<file path="src/rtl/seq_slot_ctrl.sv">
// -----------------------------------------------------------------------------
// seq_slot_ctrl
//
// Slot sequencer for the message/tone address path. A prescaler divides
// sysclk into ticks, DWELL ticks make one slot, NUM_SLOTS slots make one
// pass. The downstream ROM/decoder sees the current slot (addr), the
// position within the pass (count) and a read strobe whenever addr changes.
// A start/stop/pause handshake with busy/done status lets the controlling
// FSM run single or looping passes.
//
// Parameters:
//   CLK_DIV    sysclk cycles per tick (>= 2)
//   DWELL      ticks per slot (>= 1)
//   NUM_SLOTS  slots per pass (1..32, NUM_SLOTS*DWELL <= 256)
//
// Ports:
//   sysclk   in   system clock, rising edge
//   reset    in   asynchronous active-high reset
//   start    in   level; begins a pass from IDLE
//   stop     in   level; aborts a running or paused pass
//   pause    in   level; freezes sequencing while high
//   loop_en  in   sampled at end of pass: 1 = wrap, 0 = finish
//   count    out  position in pass, slot*DWELL + dwell
//   addr     out  current slot index
//   rd_en    out  1-cycle strobe, new addr valid
//   tick     out  1-cycle strobe per prescaler tick
//   busy     out  high while RUN or PAUSED
//   done     out  1-cycle strobe on normal pass completion
// -----------------------------------------------------------------------------
module seq_slot_ctrl #(
    parameter int CLK_DIV   = 50000,
    parameter int DWELL     = 13,
    parameter int NUM_SLOTS = 16
) (
    input  logic       sysclk,
    input  logic       reset,
    input  logic       start,
    input  logic       stop,
    input  logic       pause,
    input  logic       loop_en,
    output logic [7:0] count,
    output logic [4:0] addr,
    output logic       rd_en,
    output logic       tick,
    output logic       busy,
    output logic       done
);

    localparam int PW = $clog2(CLK_DIV);
    localparam int DW = $clog2(DWELL + 1);

    localparam logic [PW-1:0] PRESC_LAST = PW'(CLK_DIV - 1);
    localparam logic [DW-1:0] DWELL_LAST = DW'(DWELL - 1);
    localparam logic [4:0]    SLOT_LAST  = 5'(NUM_SLOTS - 1);

    localparam logic [1:0] IDLE   = 2'd0;
    localparam logic [1:0] RUN    = 2'd1;
    localparam logic [1:0] PAUSED = 2'd2;

    logic [1:0]    state_reg, state_next;
    logic [PW-1:0] presc_reg, presc_next;
    logic [DW-1:0] dwell_reg, dwell_next;
    logic [4:0]    addr_reg,  addr_next;
    logic [7:0]    count_reg, count_next;
    logic          busy_reg,  busy_next;
    logic          rd_en_reg, rd_en_next;
    logic          tick_reg,  tick_next;
    logic          done_reg,  done_next;

    always_comb begin
        state_next = state_reg;
        presc_next = presc_reg;
        dwell_next = dwell_reg;
        addr_next  = addr_reg;
        count_next = count_reg;
        busy_next  = busy_reg;
        rd_en_next = 1'b0;
        tick_next  = 1'b0;
        done_next  = 1'b0;

        case (state_reg)
            IDLE: begin
                // stop outranks start; pause alongside start enters PAUSED
                // directly, with the first slot already presented.
                if (start && !stop) begin
                    state_next = pause ? PAUSED : RUN;
                    presc_next = '0;
                    dwell_next = '0;
                    addr_next  = '0;
                    count_next = '0;
                    busy_next  = 1'b1;
                    rd_en_next = 1'b1;
                end
            end

            RUN, PAUSED: begin
                if (stop) begin
                    state_next = IDLE;
                    presc_next = '0;
                    dwell_next = '0;
                    addr_next  = '0;
                    count_next = '0;
                    busy_next  = 1'b0;
                end else if (pause) begin
                    // Everything holds; any tick due on this edge is dropped.
                    state_next = PAUSED;
                end else begin
                    // Leaving PAUSED counts this edge too, so a pause of N
                    // sampled edges delays completion by exactly N cycles.
                    state_next = RUN;
                    if (presc_reg == PRESC_LAST) begin
                        presc_next = '0;
                        tick_next  = 1'b1;
                        if (dwell_reg == DWELL_LAST) begin
                            dwell_next = '0;
                            if (addr_reg == SLOT_LAST) begin
                                addr_next  = '0;
                                count_next = '0;
                                if (loop_en) begin
                                    rd_en_next = 1'b1;
                                end else begin
                                    state_next = IDLE;
                                    busy_next  = 1'b0;
                                    done_next  = 1'b1;
                                end
                            end else begin
                                addr_next  = addr_reg + 5'd1;
                                count_next = count_reg + 8'd1;
                                rd_en_next = 1'b1;
                            end
                        end else begin
                            dwell_next = dwell_reg + DW'(1);
                            count_next = count_reg + 8'd1;
                        end
                    end else begin
                        presc_next = presc_reg + PW'(1);
                    end
                end
            end

            default: begin
                // Unreachable encoding: recover to a clean idle.
                state_next = IDLE;
                presc_next = '0;
                dwell_next = '0;
                addr_next  = '0;
                count_next = '0;
                busy_next  = 1'b0;
            end
        endcase
    end

    always_ff @(posedge sysclk or posedge reset) begin
        if (reset) begin
            state_reg <= IDLE;
            presc_reg <= '0;
            dwell_reg <= '0;
            addr_reg  <= '0;
            count_reg <= '0;
            busy_reg  <= 1'b0;
            rd_en_reg <= 1'b0;
            tick_reg  <= 1'b0;
            done_reg  <= 1'b0;
        end else begin
            state_reg <= state_next;
            presc_reg <= presc_next;
            dwell_reg <= dwell_next;
            addr_reg  <= addr_next;
            count_reg <= count_next;
            busy_reg  <= busy_next;
            rd_en_reg <= rd_en_next;
            tick_reg  <= tick_next;
            done_reg  <= done_next;
        end
    end

    assign count = count_reg;
    assign addr  = addr_reg;
    assign rd_en = rd_en_reg;
    assign tick  = tick_reg;
    assign busy  = busy_reg;
    assign done  = done_reg;

endmodule

</file>
<file path="config.mk">
export PLATFORM = asap7
export DESIGN_NAME = seq_slot_ctrl
export DESIGN_NICKNAME = d
export VERILOG_FILES = /design/src/rtl/seq_slot_ctrl.sv
export SDC_FILE = /design/constraint.sdc
export NUM_CORES = 1
export LEC_CHECK = 0
export ABC_AREA = 0
export ABC_CLOCK_PERIOD_IN_PS = 1151
export BUFFER_PORTS_ARGS = -buffer_cell BUFx2_ASAP7_75t_R
export CORE_ASPECT_RATIO = 0.5
export CORE_UTILIZATION = 40
export CORNER = WC
export CTS_BUF_LIST = BUFx4_ASAP7_75t_R BUFx8_ASAP7_75t_R BUFx16f_ASAP7_75t_R
export DETAILED_ROUTE_END_ITERATION = 12
export SKIP_CTS_REPAIR_TIMING = 1
export SKIP_LAST_GASP = 1
export SLEW_MARGIN = 20
export SYNTH_ARGS = -nofsm -noshare
export SYNTH_HDL_FRONTEND = slang
export SYNTH_SLANG_ARGS = --single-unit
</file>
<file path="constraint.sdc">
# times in ps, capacitances in fF
create_clock -name sysclk -period 1151 [get_ports sysclk]
set_clock_uncertainty 15 [all_clocks]
set_input_delay 230.2 -clock sysclk [delete_from_list [all_inputs] [get_ports sysclk]]
set_output_delay 230.2 -clock sysclk [all_outputs]
set_load 2 [all_outputs]
</file>
==> results of run 1 <==
-- final timing paths --
path                                 to  slack (ps)  cells past startpoint
max reg2reg                     addr[0]         490                      7
min reg2reg                        busy          69                      1
min                                busy          69                      1
max in group asynchronous  dwell_reg[2]         842                      4
min in group asynchronous  presc_reg[2]         144                      2
max                             addr[0]         490                      7
-- synth_stat cells (3+ instances only) --
master and count:
BUFx2 8, OR2x2 8, DFFASRHQNx1 39, OR4x1 7, XNOR2x2 3, AO21x1 21, AND4x1 7, AO32x1 3
NAND2x1 13, AND2x2 8, AND3x1 9, OR5x1 4, OAI21x1 8, INVx1 35, OR3x1 13, NOR2x1 10
AND5x1 4, OA21x2 12
-- routing by layer --
metal / wire [µm] / global-route usage / vias up
M2: 247 / 0.153 / 1308
M4: 49 / 0.0194 / 31
M6: 0 / 0 / 0
M7: 0 / 0 / -
M3: 297 / 0.124 / 121
M1: - / - / 895
M5: 26 / 0.0233 / 0
-- cell type report --
class                   instances  area (µm²)
clock buffers                   5       0.510
clock inverters                 3       0.233
fillers                       418        41.4
inverters                      35        1.55
multi-input cells             152        15.6
flip-flops and latches         39        14.8
well taps                      46        1.34
tie cells                      39        1.71
repair buffers                 25        2.03
-- kinds of logic after synthesis --
group | Yosys count | share of synthesized area
simple gates | 92 | 0.273
xor+xnor | 6 | 0.0298
buf+inv | 45 | 0.0699
compound gates | 54 | 0.175
other cells | 1 | 0.00134
flops | 39 | 0.451
-- through the flow --
| stage | setup slack (ps) | power, mW |
|---|---|---|
| 2_1_floorplan | 603 | 0.0365 |
| 3_3_place_gp | 434 | 0.0382 |
| 3_5_place_dp | 424 | 0.0387 |
| 4_1_cts | 493 | 0.0567 |
| 5_1_grt | 464 | 0.0586 |
| 6_report | 490 | 0.0561 |
-- power groups by stage --
stage	clock (mW)	sequential [mW]	combinational, mW
2_1_floorplan	0	0.0234	0.0131
3_3_place_gp	0	0.0240	0.0142
3_5_place_dp	0	0.0241	0.0146
4_1_cts	0.0185	0.0235	0.0146
5_1_grt	0.0194	0.0237	0.0155
6_report	0.0181	0.0235	0.0146
==> impl_results.md, run 1 <==
* Status: completed
* DR pass1 iterations at 4
* Die area at about 120 µm²
* Die width at 14.8 µm
* Fin. Hold Viols at 0
* Site Rows at 23
* Final WL at between 600 and 700 µm
* Non-Filler Instances at 344
* Switching pwr at 0.0221 mW
* Worst min-delay path category: flip-flop to flip-flop
* First DRT Iteration DRCs at between 50 and 60
* DRC at 0
* Most frequent cells in the layout: DFFASRHQNx1, TIEHIx1, INVx1
* Switching portion of total power at 0.394
* Share of the synthesized area in the top cell type at 0.451
* Worst EP arrival at 700 ps
* Setup_tns at 0 ps
* Pins over their slew limit at 0
* Diode count at 0
* Critical path's top delay family: simple AND/OR/NAND/NOR gates
* Post-layout instance area at 37.8 µm²
* Fin util at 0.477
* CTS tree: built
* YS warnings at 1
* Routed Antenna Nets at 0
* Via-to-Cell Ratio at 6.85
* CTS clock-pin slew for the worst setup and hold paths at 36 ps
* Reg2reg start: state_reg[0]
* Worst-Margin Slew at 170 ps
* Critical Path Max Stage Delay at 131 ps
* Largest net degree at the start of global routing at 17
* Number of flip-flops in the largest register at 16
* Worst VDD drop at 0.652 mV
* Hold Worst Slack at 69.5 ps
* Clock Power Share at 0.322
* Initial Util at 0.414
* HP Start: busy
* Area grow syn2layout at 15.4%
* Seq pwr share at 0.418
* Number of vias in the routed layout at 2,355
* Vias in the first global route at 2,170
* Critical path's slowest cell: DFFASRHQNx1
* Clock sink count at 39
* Max cap viols at 0
* Gpl congestion at 0.529
* Ys async rst share at 1.00
* Layout Nets at 303
* Clk Latency, worst-skew pair at 82 ps
* H-Tree Depth at 2
* Minimum clock period at 661 ps
* Tcrit/Tclk final at 0.574
* Clock Tree Buf Depth at 2
* Mapped cell area at 32.7 µm²
* Worst slew margin at 0.469
* Setup Crit Path Kind: flip-flop to flip-flop
* Placed Instances at 336
* Count of final setup violators at 0
* CTS Root Buffer Type: BUFx4
* Worst-path cell chain: XNOR2x2 -> NOR2x1 -> OAI21x1 -> NAND2x1 -> BUFx2 -> OR3x1 -> OA21x2
* Core ar. at 79.1 µm²
* Data required, critical path at 1190 ps
* First-pass GRT wire length at 1000 µm
* Internal power at approximately 0.034 mW
* CP Max Fanout at 15
* Pwr dens at 1490 nW/µm²
* Critical path buffers and inverters at 1
* Sequential share of the synthesized area at 0.451
* DP Wirelength at about 460 µm
* Achievable Freq at approximately 1500 MHz
* GRT Total Usage at 0.0652
* Comb power frac at 0.260
* CTS buffer count at 5
* Setup crit end kind: flip-flop
* I/O pin total at 23
* Leakage power at 388 nW
* Unrepaired setup endpoints after global routing: no
* #FFs+latches synth at 39
* Post-Place Cell Area at approximately 37 µm²
* Crit path launch type: flip-flop
* Gate Count Post-Synth at roughly 240
* Synth cell types at 35
* Synth area leader: DFFASRHQNx1
* Share of cells above drive strength 1 at 0.262
* Syn avg cell area at between 0.1 and 0.15 µm²
* Residual overflow from global routing at 0
* Main area contributors after synthesis: DFFASRHQNx1, AO21x1, INVx1
* Routed length per instance at 1.80 µm
* I/O Buffers at 22
* Die height at 8.40 µm
* Prevailing post-synth register cell: DFFASRHQNx1
* CP Launch Point: state_reg[0]
(Power assumes the default switching activity.)
==> run 2, diff against run 1 <==
ABC_CLOCK_PERIOD_IN_PS = 530   (was 1151)
clock period = 530 ps   (was 1151 ps; I/O delays follow)
==> run 2 against run 1 <==
Final cell count increased by 4.4%. Largest power group unchanged. Worst hold slack worse by 54 ps. Non-clock buffer count grew 15. Routed wire length grew 2.1%. Via count up 0.93%. Utilization is 1.7 points higher. Sequential power grew 100%. First-iteration DRC count is 46% lower. Highest routed layer unchanged. Global-route usage is 0.21 points higher. Sequential cell count did not move. Sequential share of layout area fell by 1.4 points. Critical endpoint is now rd_en.
==> impl_results.md, run 2 (same netlist as run 1, synthesis figures left out) <==
* CTS tree: built
* Core ar. at 79.1 µm² (unchanged)
* Switching portion of total power at 0.377 (-0.0176)
* First-pass GRT wire length at 1040 µm (+3.9%)
* Worst VDD drop at 1.39 mV (+110%)
* Pins over their slew limit at 0 (unchanged)
* M2 Routed Length at 255 µm (+3.2%)
* Worst min-delay path category: input pin to async pin
* Setup Crit Path Kind: flip-flop to flip-flop
* Worst slew margin at 0.704 (+0.235)
* WL M4 at 42 µm (-14%)
* Largest net degree at the start of global routing at 16 (-1)
* Residual overflow from global routing at 0 (unchanged)
* Hold Worst Slack at 15.8 ps (-53.7 ps)
* CTS buffer count at 5 (unchanged)
* Switching pwr at 0.0488 mW (+120%)
* Crit path launch type: flip-flop
* Number of vias in the routed layout at 2,377 (+0.93%)
* First DRT Iteration DRCs at 29 (-46%)
* Gpl congestion at 0.542 (+2.5%)
* Via-to-Cell Ratio at 6.62 (-3.3%)
* Data required, critical path at 570 ps (-620 ps)
* Reg2reg start: presc_reg[6]
* M3 Wirelength at 308 µm (+3.7%)
* DR pass1 iterations at 2 (-2)
* CTS Root Buffer Type: BUFx4
* GRT Total Usage at 0.0673 (+0.00211)
* Final WL at 633 µm (+2.1%)
* Comb power frac at 0.302 (+0.042)
* R2R setup slack at 12 ps (-478 ps)
* Tcrit/Tclk final at 0.977 (+0.402)
* Die height at 8.40 µm (unchanged)
* Pwr dens at 3310 nW/µm² (+120%)
* Achievable Freq at 1930 MHz (+28%)
* Seq pwr share at 0.371 (-0.047)
* Worst-Margin Slew at 94.8 ps (-75.1 ps)
* Die area at 124 µm² (unchanged)
* Fin. Hold Viols at 0 (unchanged)
* Internal power at 0.0803 mW (+140%)
* I/O pin total at 23 (unchanged)
* Clock Power Share at 0.327 (+0.005)
* Clock Tree Buf Depth at 2 (unchanged)
* CTS clock-pin slew for the worst setup and hold paths at 36 ps (about the same)
* Layout Nets at 318 (+5.0%)
* Status: completed
* Clk Latency, worst-skew pair at 83 ps (about the same)
* Routed length per instance at 1.76 µm (-2.2%)
* CP Launch Point: presc_reg[6]
* DRC at 0 (unchanged)
* I/O Buffers at 22 (unchanged)
* H-Tree Depth at 2 (unchanged)
* Routed Antenna Nets at 0 (unchanged)
* Setup_tns at 0 ps (unchanged)
* DP Wirelength at 480 µm (+3.4%)
* Area grow syn2layout at 19.5%
* Crit Reg-Reg Endpoint: rd_en
* Worst EP arrival at 558 ps (-142 ps)
* Initial Util at 0.414 (unchanged)
* Total power at 0.129 mW (+130%)
* Non-Filler Instances at 359 (+4.4%)
* Most frequent cells in the layout: DFFASRHQNx1, TIEHIx1, BUFx2
* Site Rows at 23 (unchanged)
* CP Max Fanout at 6 (-9)
* Count of final setup violators at 0 (unchanged)
* Minimum clock period at 518 ps (-143 ps)
* Die width at 14.8 µm (unchanged)
* Number of flip-flops in the largest register at 16 (unchanged)
* Clock sink count at 39 (unchanged)
* Vias in the first global route at 2,207 (+1.7%)
* Fin util at 0.495 (+0.0173)
* Share of cells above drive strength 1 at 0.300 (+0.0386)
* Setup crit end kind: flip-flop
* Leakage power at 414 nW (+6.6%)
* Diode count at 0 (unchanged)
* Max cap viols at 0 (unchanged)
* Reg2Reg Depth at 6 (-1)
* Placed Instances at 351 (+4.5%)
-- run 2: cell types whose count changed in the layout (fill, tap and decap cells not counted), sizes merged --
cell / delta
BUF: +16
INV: -1
-- run 2: per-layer routing --
metal	up-vias	share of wire	GRT usage
M7	-	0	0
M6	0	0	0
M5	0	0.041	0.0230
M4	31	0.066	0.0204
M3	102	0.49	0.129
M2	1318	0.40	0.157
M1	926	-	-
-- run 2: layout make-up --
class,count,area (µm²)
tap,46,1.34
sequential,39,14.8
multi-input combinational,152,15.7
clock inverter,2,0.131
tie,39,1.71
inverter,35,1.55
clock buffer,6,0.685
fill,419,40.0
timing repair buffer,40,3.21
-- run 2: how the worst max path moves through the flow --
stage                    end  cells past startpoint
4_1_cts         dwell_reg[3]                      7
6_report               rd_en                      6
2_1_floorplan  presc_reg[12]                      6
5_1_grt         dwell_reg[1]                      7
3_3_place_gp    dwell_reg[3]                      7
3_5_place_dp        count[7]                      6
-- run 2: through the flow --
stage | setup WS (ps) | cell area, µm²
final | 12.4 | 39.1
after global routing | -1.59 | 39.1
after CTS | -0.593 | 39.0
after detailed placement | 5.78 | 38.2
after global placement | 13.9 | 37.8
after floorplan | -6.65 | 34.4
-- run 2: critical path, cell delays in order (launching register included) --
cell and delay, ps:
DFFASRHQNx1 101, OR5x1 89, OR4x2 80, OAI21x1 54, AND4x1 71, AO32x1 43
AO32x1 38
-- run 2: power by group through the flow --
| stage | Combinational (mW) | Clock [mW] | Sequential [mW] |
|---|---|---|---|
| after CTS | 0.0385 | 0.0430 | 0.0480 |
| after global placement | 0.0371 | 0 | 0.0493 |
| after detailed placement | 0.0385 | 0 | 0.0492 |
| after global routing | 0.0414 | 0.0454 | 0.0482 |
| after floorplan | 0.0282 | 0 | 0.0507 |
| final | 0.0391 | 0.0424 | 0.0480 |
==> run 3, diff against run 2 <==
CORE_UTILIZATION = 54   (was 40)
PLACE_DENSITY = 0.78   (was default)
==> run 3 against run 2 <==
Critical path depth unchanged. Sequential share of layout area increased by 0.31 points. Combinational power decreased by 3%.
==> impl_results.md, run 3 (same netlist as run 1, synthesis figures left out) <==
* Hold Worst Slack at 23.9 ps (+8.15 ps)
* Worst EP arrival at 555 ps (-3 ps)
* Clk Latency, worst-skew pair at 79 ps (-4 ps)
* Diode count at 0 (unchanged)
* Clock Tree Buf Depth at 2 (unchanged)
* Data required, critical path at 567 ps (-4 ps)
* Site Rows at 20 (-13%)
* Tcrit/Tclk final at 0.978 (+0.00156)
* M3 Wirelength at 284 µm (-7.8%)
* I/O Buffers at 22 (unchanged)
* Die height at 7.51 µm (-11%)
* Critical path buffers and inverters at 0 (unchanged)
* I/O pin total at 23 (unchanged)
* Worst-path cell chain: OR5x1 -> OR4x1 -> OR4x1 -> OR3x1 -> XOR2x2 -> AND2x4
* Pre-CTS setup slack at 1.34 ps (-4.44 ps)
* Clock Power Share at 0.352 (+0.025)
* H-Tree Depth at 2 (unchanged)
* CTS tree: built
* Die width at 13.0 µm (-12%)
* Hold Crit Depth at 2
* Multi-input logic area at 15.7 µm² (-0.37%)
* Reg2Reg Depth at 6 (unchanged)
* Fin util at 0.656 (+0.161)
* Layout Nets at 315 (-0.94%)
* Share of cells above drive strength 1 at 0.290 (-0.0100)
* DR pass1 iterations at 4 (+2)
* Comb power frac at 0.285 (-0.017)
* Initial Util at 0.553 (+0.139)
* Most frequent cells in the layout: DFFASRHQNx1, TIEHIx1, INVx1, BUFx2, AO21x1
* CTS Root Buffer Type: BUFx4
* Fin. Hold Viols at 0 (unchanged)
* Critical path's top delay family: simple AND/OR/NAND/NOR gates
* R2R setup slack at 12 ps (about the same)
* Area grow syn2layout at 18.6%
* DRC at 0 (unchanged)
* First-pass GRT wire length at 986 µm (-5.1%)
* Seq pwr share at 0.363 (-0.008)
* Final WL at 585 µm (-7.6%)
* DP Wirelength at 451 µm (-6.1%)
* Pwr dens at 3420 nW/µm² (+3.5%)
* Switching portion of total power at 0.348 (-0.0285)
* Max cap viols at 0 (unchanged)
* Vias in the first global route at 2,227 (+0.91%)
* Minimum clock period at 518 ps (+0.827 ps)
* Internal power at 0.0862 mW (+7.4%)
* Setup crit end kind: flip-flop
* Worst VDD drop at 2.29 mV (+65%)
* Worst min-delay path category: input pin to flip-flop
* Switching pwr at 0.0463 mW (-5.2%)
* Total power at 0.133 mW (+2.6%)
* Setup Crit Path Kind: flip-flop to flip-flop
* First DRT Iteration DRCs at 65 (+120%)
* Routed Antenna Nets at 0 (unchanged)
* Clock sink count at 39 (unchanged)
* WL M4 at 53 µm (+26%)
* Pins over their slew limit at 0 (unchanged)
* Reg2reg start: presc_reg[6]
* Number of vias in the routed layout at 2,468 (+3.8%)
* Crit path launch type: flip-flop
* Number of flip-flops in the largest register at 16 (unchanged)
* HP Start: pause
* Leakage power at 413 nW (-0.22%)
* Critical path's slowest cell: DFFASRHQNx1
* GRT Total Usage at 0.0766 (+0.00936)
* CTS buffer count at 5 (unchanged)
* Residual overflow from global routing at 0 (unchanged)
* Crit Reg-Reg Endpoint: presc_reg[12]
* Count of final setup violators at 0 (unchanged)
* CP most frequent cell: OR4x1
* CTS clock-pin slew for the worst setup and hold paths at 33 ps (-3 ps)
* Critical Path Max Stage Delay at 101 ps (about the same)
* WHS Endpoint: state_reg[0]
* Via-to-Cell Ratio at 7.05 (+6.5%)
* Die area at 97.7 µm² (-21%)
* Largest net degree at the start of global routing at 17 (+1)
* Worst slew margin at 0.681 (-0.0223)
* Register area at 14.8 µm² (unchanged)
* Routed length per instance at 1.67 µm (-5.2%)
* Final WS setup at 11.6 ps (-0.827 ps)
* Gpl congestion at 0.566 (+4.5%)
* Status: completed
* Core ar. at 59.2 µm² (-25%)
* CP Max Fanout at 4 (-2)
* M2 Routed Length at 234 µm (-8.2%)
* Fillers at 289 (-31%)
* Achievable Freq at 1930 MHz (-0.16%)
* Worst-Margin Slew at 102 ps (+7.14 ps)
==> run 3: per-stage QoR <==
step	setup TNS [ps]	instance area, µm²	cells
finish	0	38.8	350
CTS	0	38.8	350
global placement	0	37.5	340
detailed placement	0	37.8	342
global route	-2.35	38.8	350
floorplan	-6.65	34.4	275
==> run 3: worst max-delay path by stage <==
stage	from	cells past startpoint	endpoint	slack (ps)
floorplan	presc_reg[0]	6	presc_reg[12]	-7
global placement	presc_reg[6]	6	count[7]	14
detailed placement	presc_reg[6]	6	count[5]	1
CTS	presc_reg[6]	6	count[7]	2
global route	presc_reg[6]	7	addr[3]	-2
finish	presc_reg[6]	6	presc_reg[12]	12
==> run 3: area by class of cell <==
cell class / count / share of cell area
well taps: 40 / 0.0300
inverters: 35 / 0.0398
clock buffers: 8 / 0.0248
flip-flops and latches: 39 / 0.381
multi-input cells: 152 / 0.404
tie cells: 39 / 0.0439
repair buffers: 37 / 0.0766
==> run 3: routing by layer <==
metal  share of wire  GRT usage  vias to the layer above
M6                 0          0                        0
M2              0.40      0.190                     1359
M1                 -          -                      920
M4             0.091     0.0233                       27
M7                 0          0                        -
M5             0.022     0.0168                        0
M3              0.49      0.147                      162
==> run 3: power by group through the flow <==
stage	Combinational, mW	Sequential (mW)	Clock (mW)
3_3_place_gp	0.0360	0.0493	0
3_5_place_dp	0.0373	0.0492	0
6_report	0.0378	0.0482	0.0468
4_1_cts	0.0373	0.0482	0.0472
2_1_floorplan	0.0282	0.0507	0
5_1_grt	0.0398	0.0484	0.0492
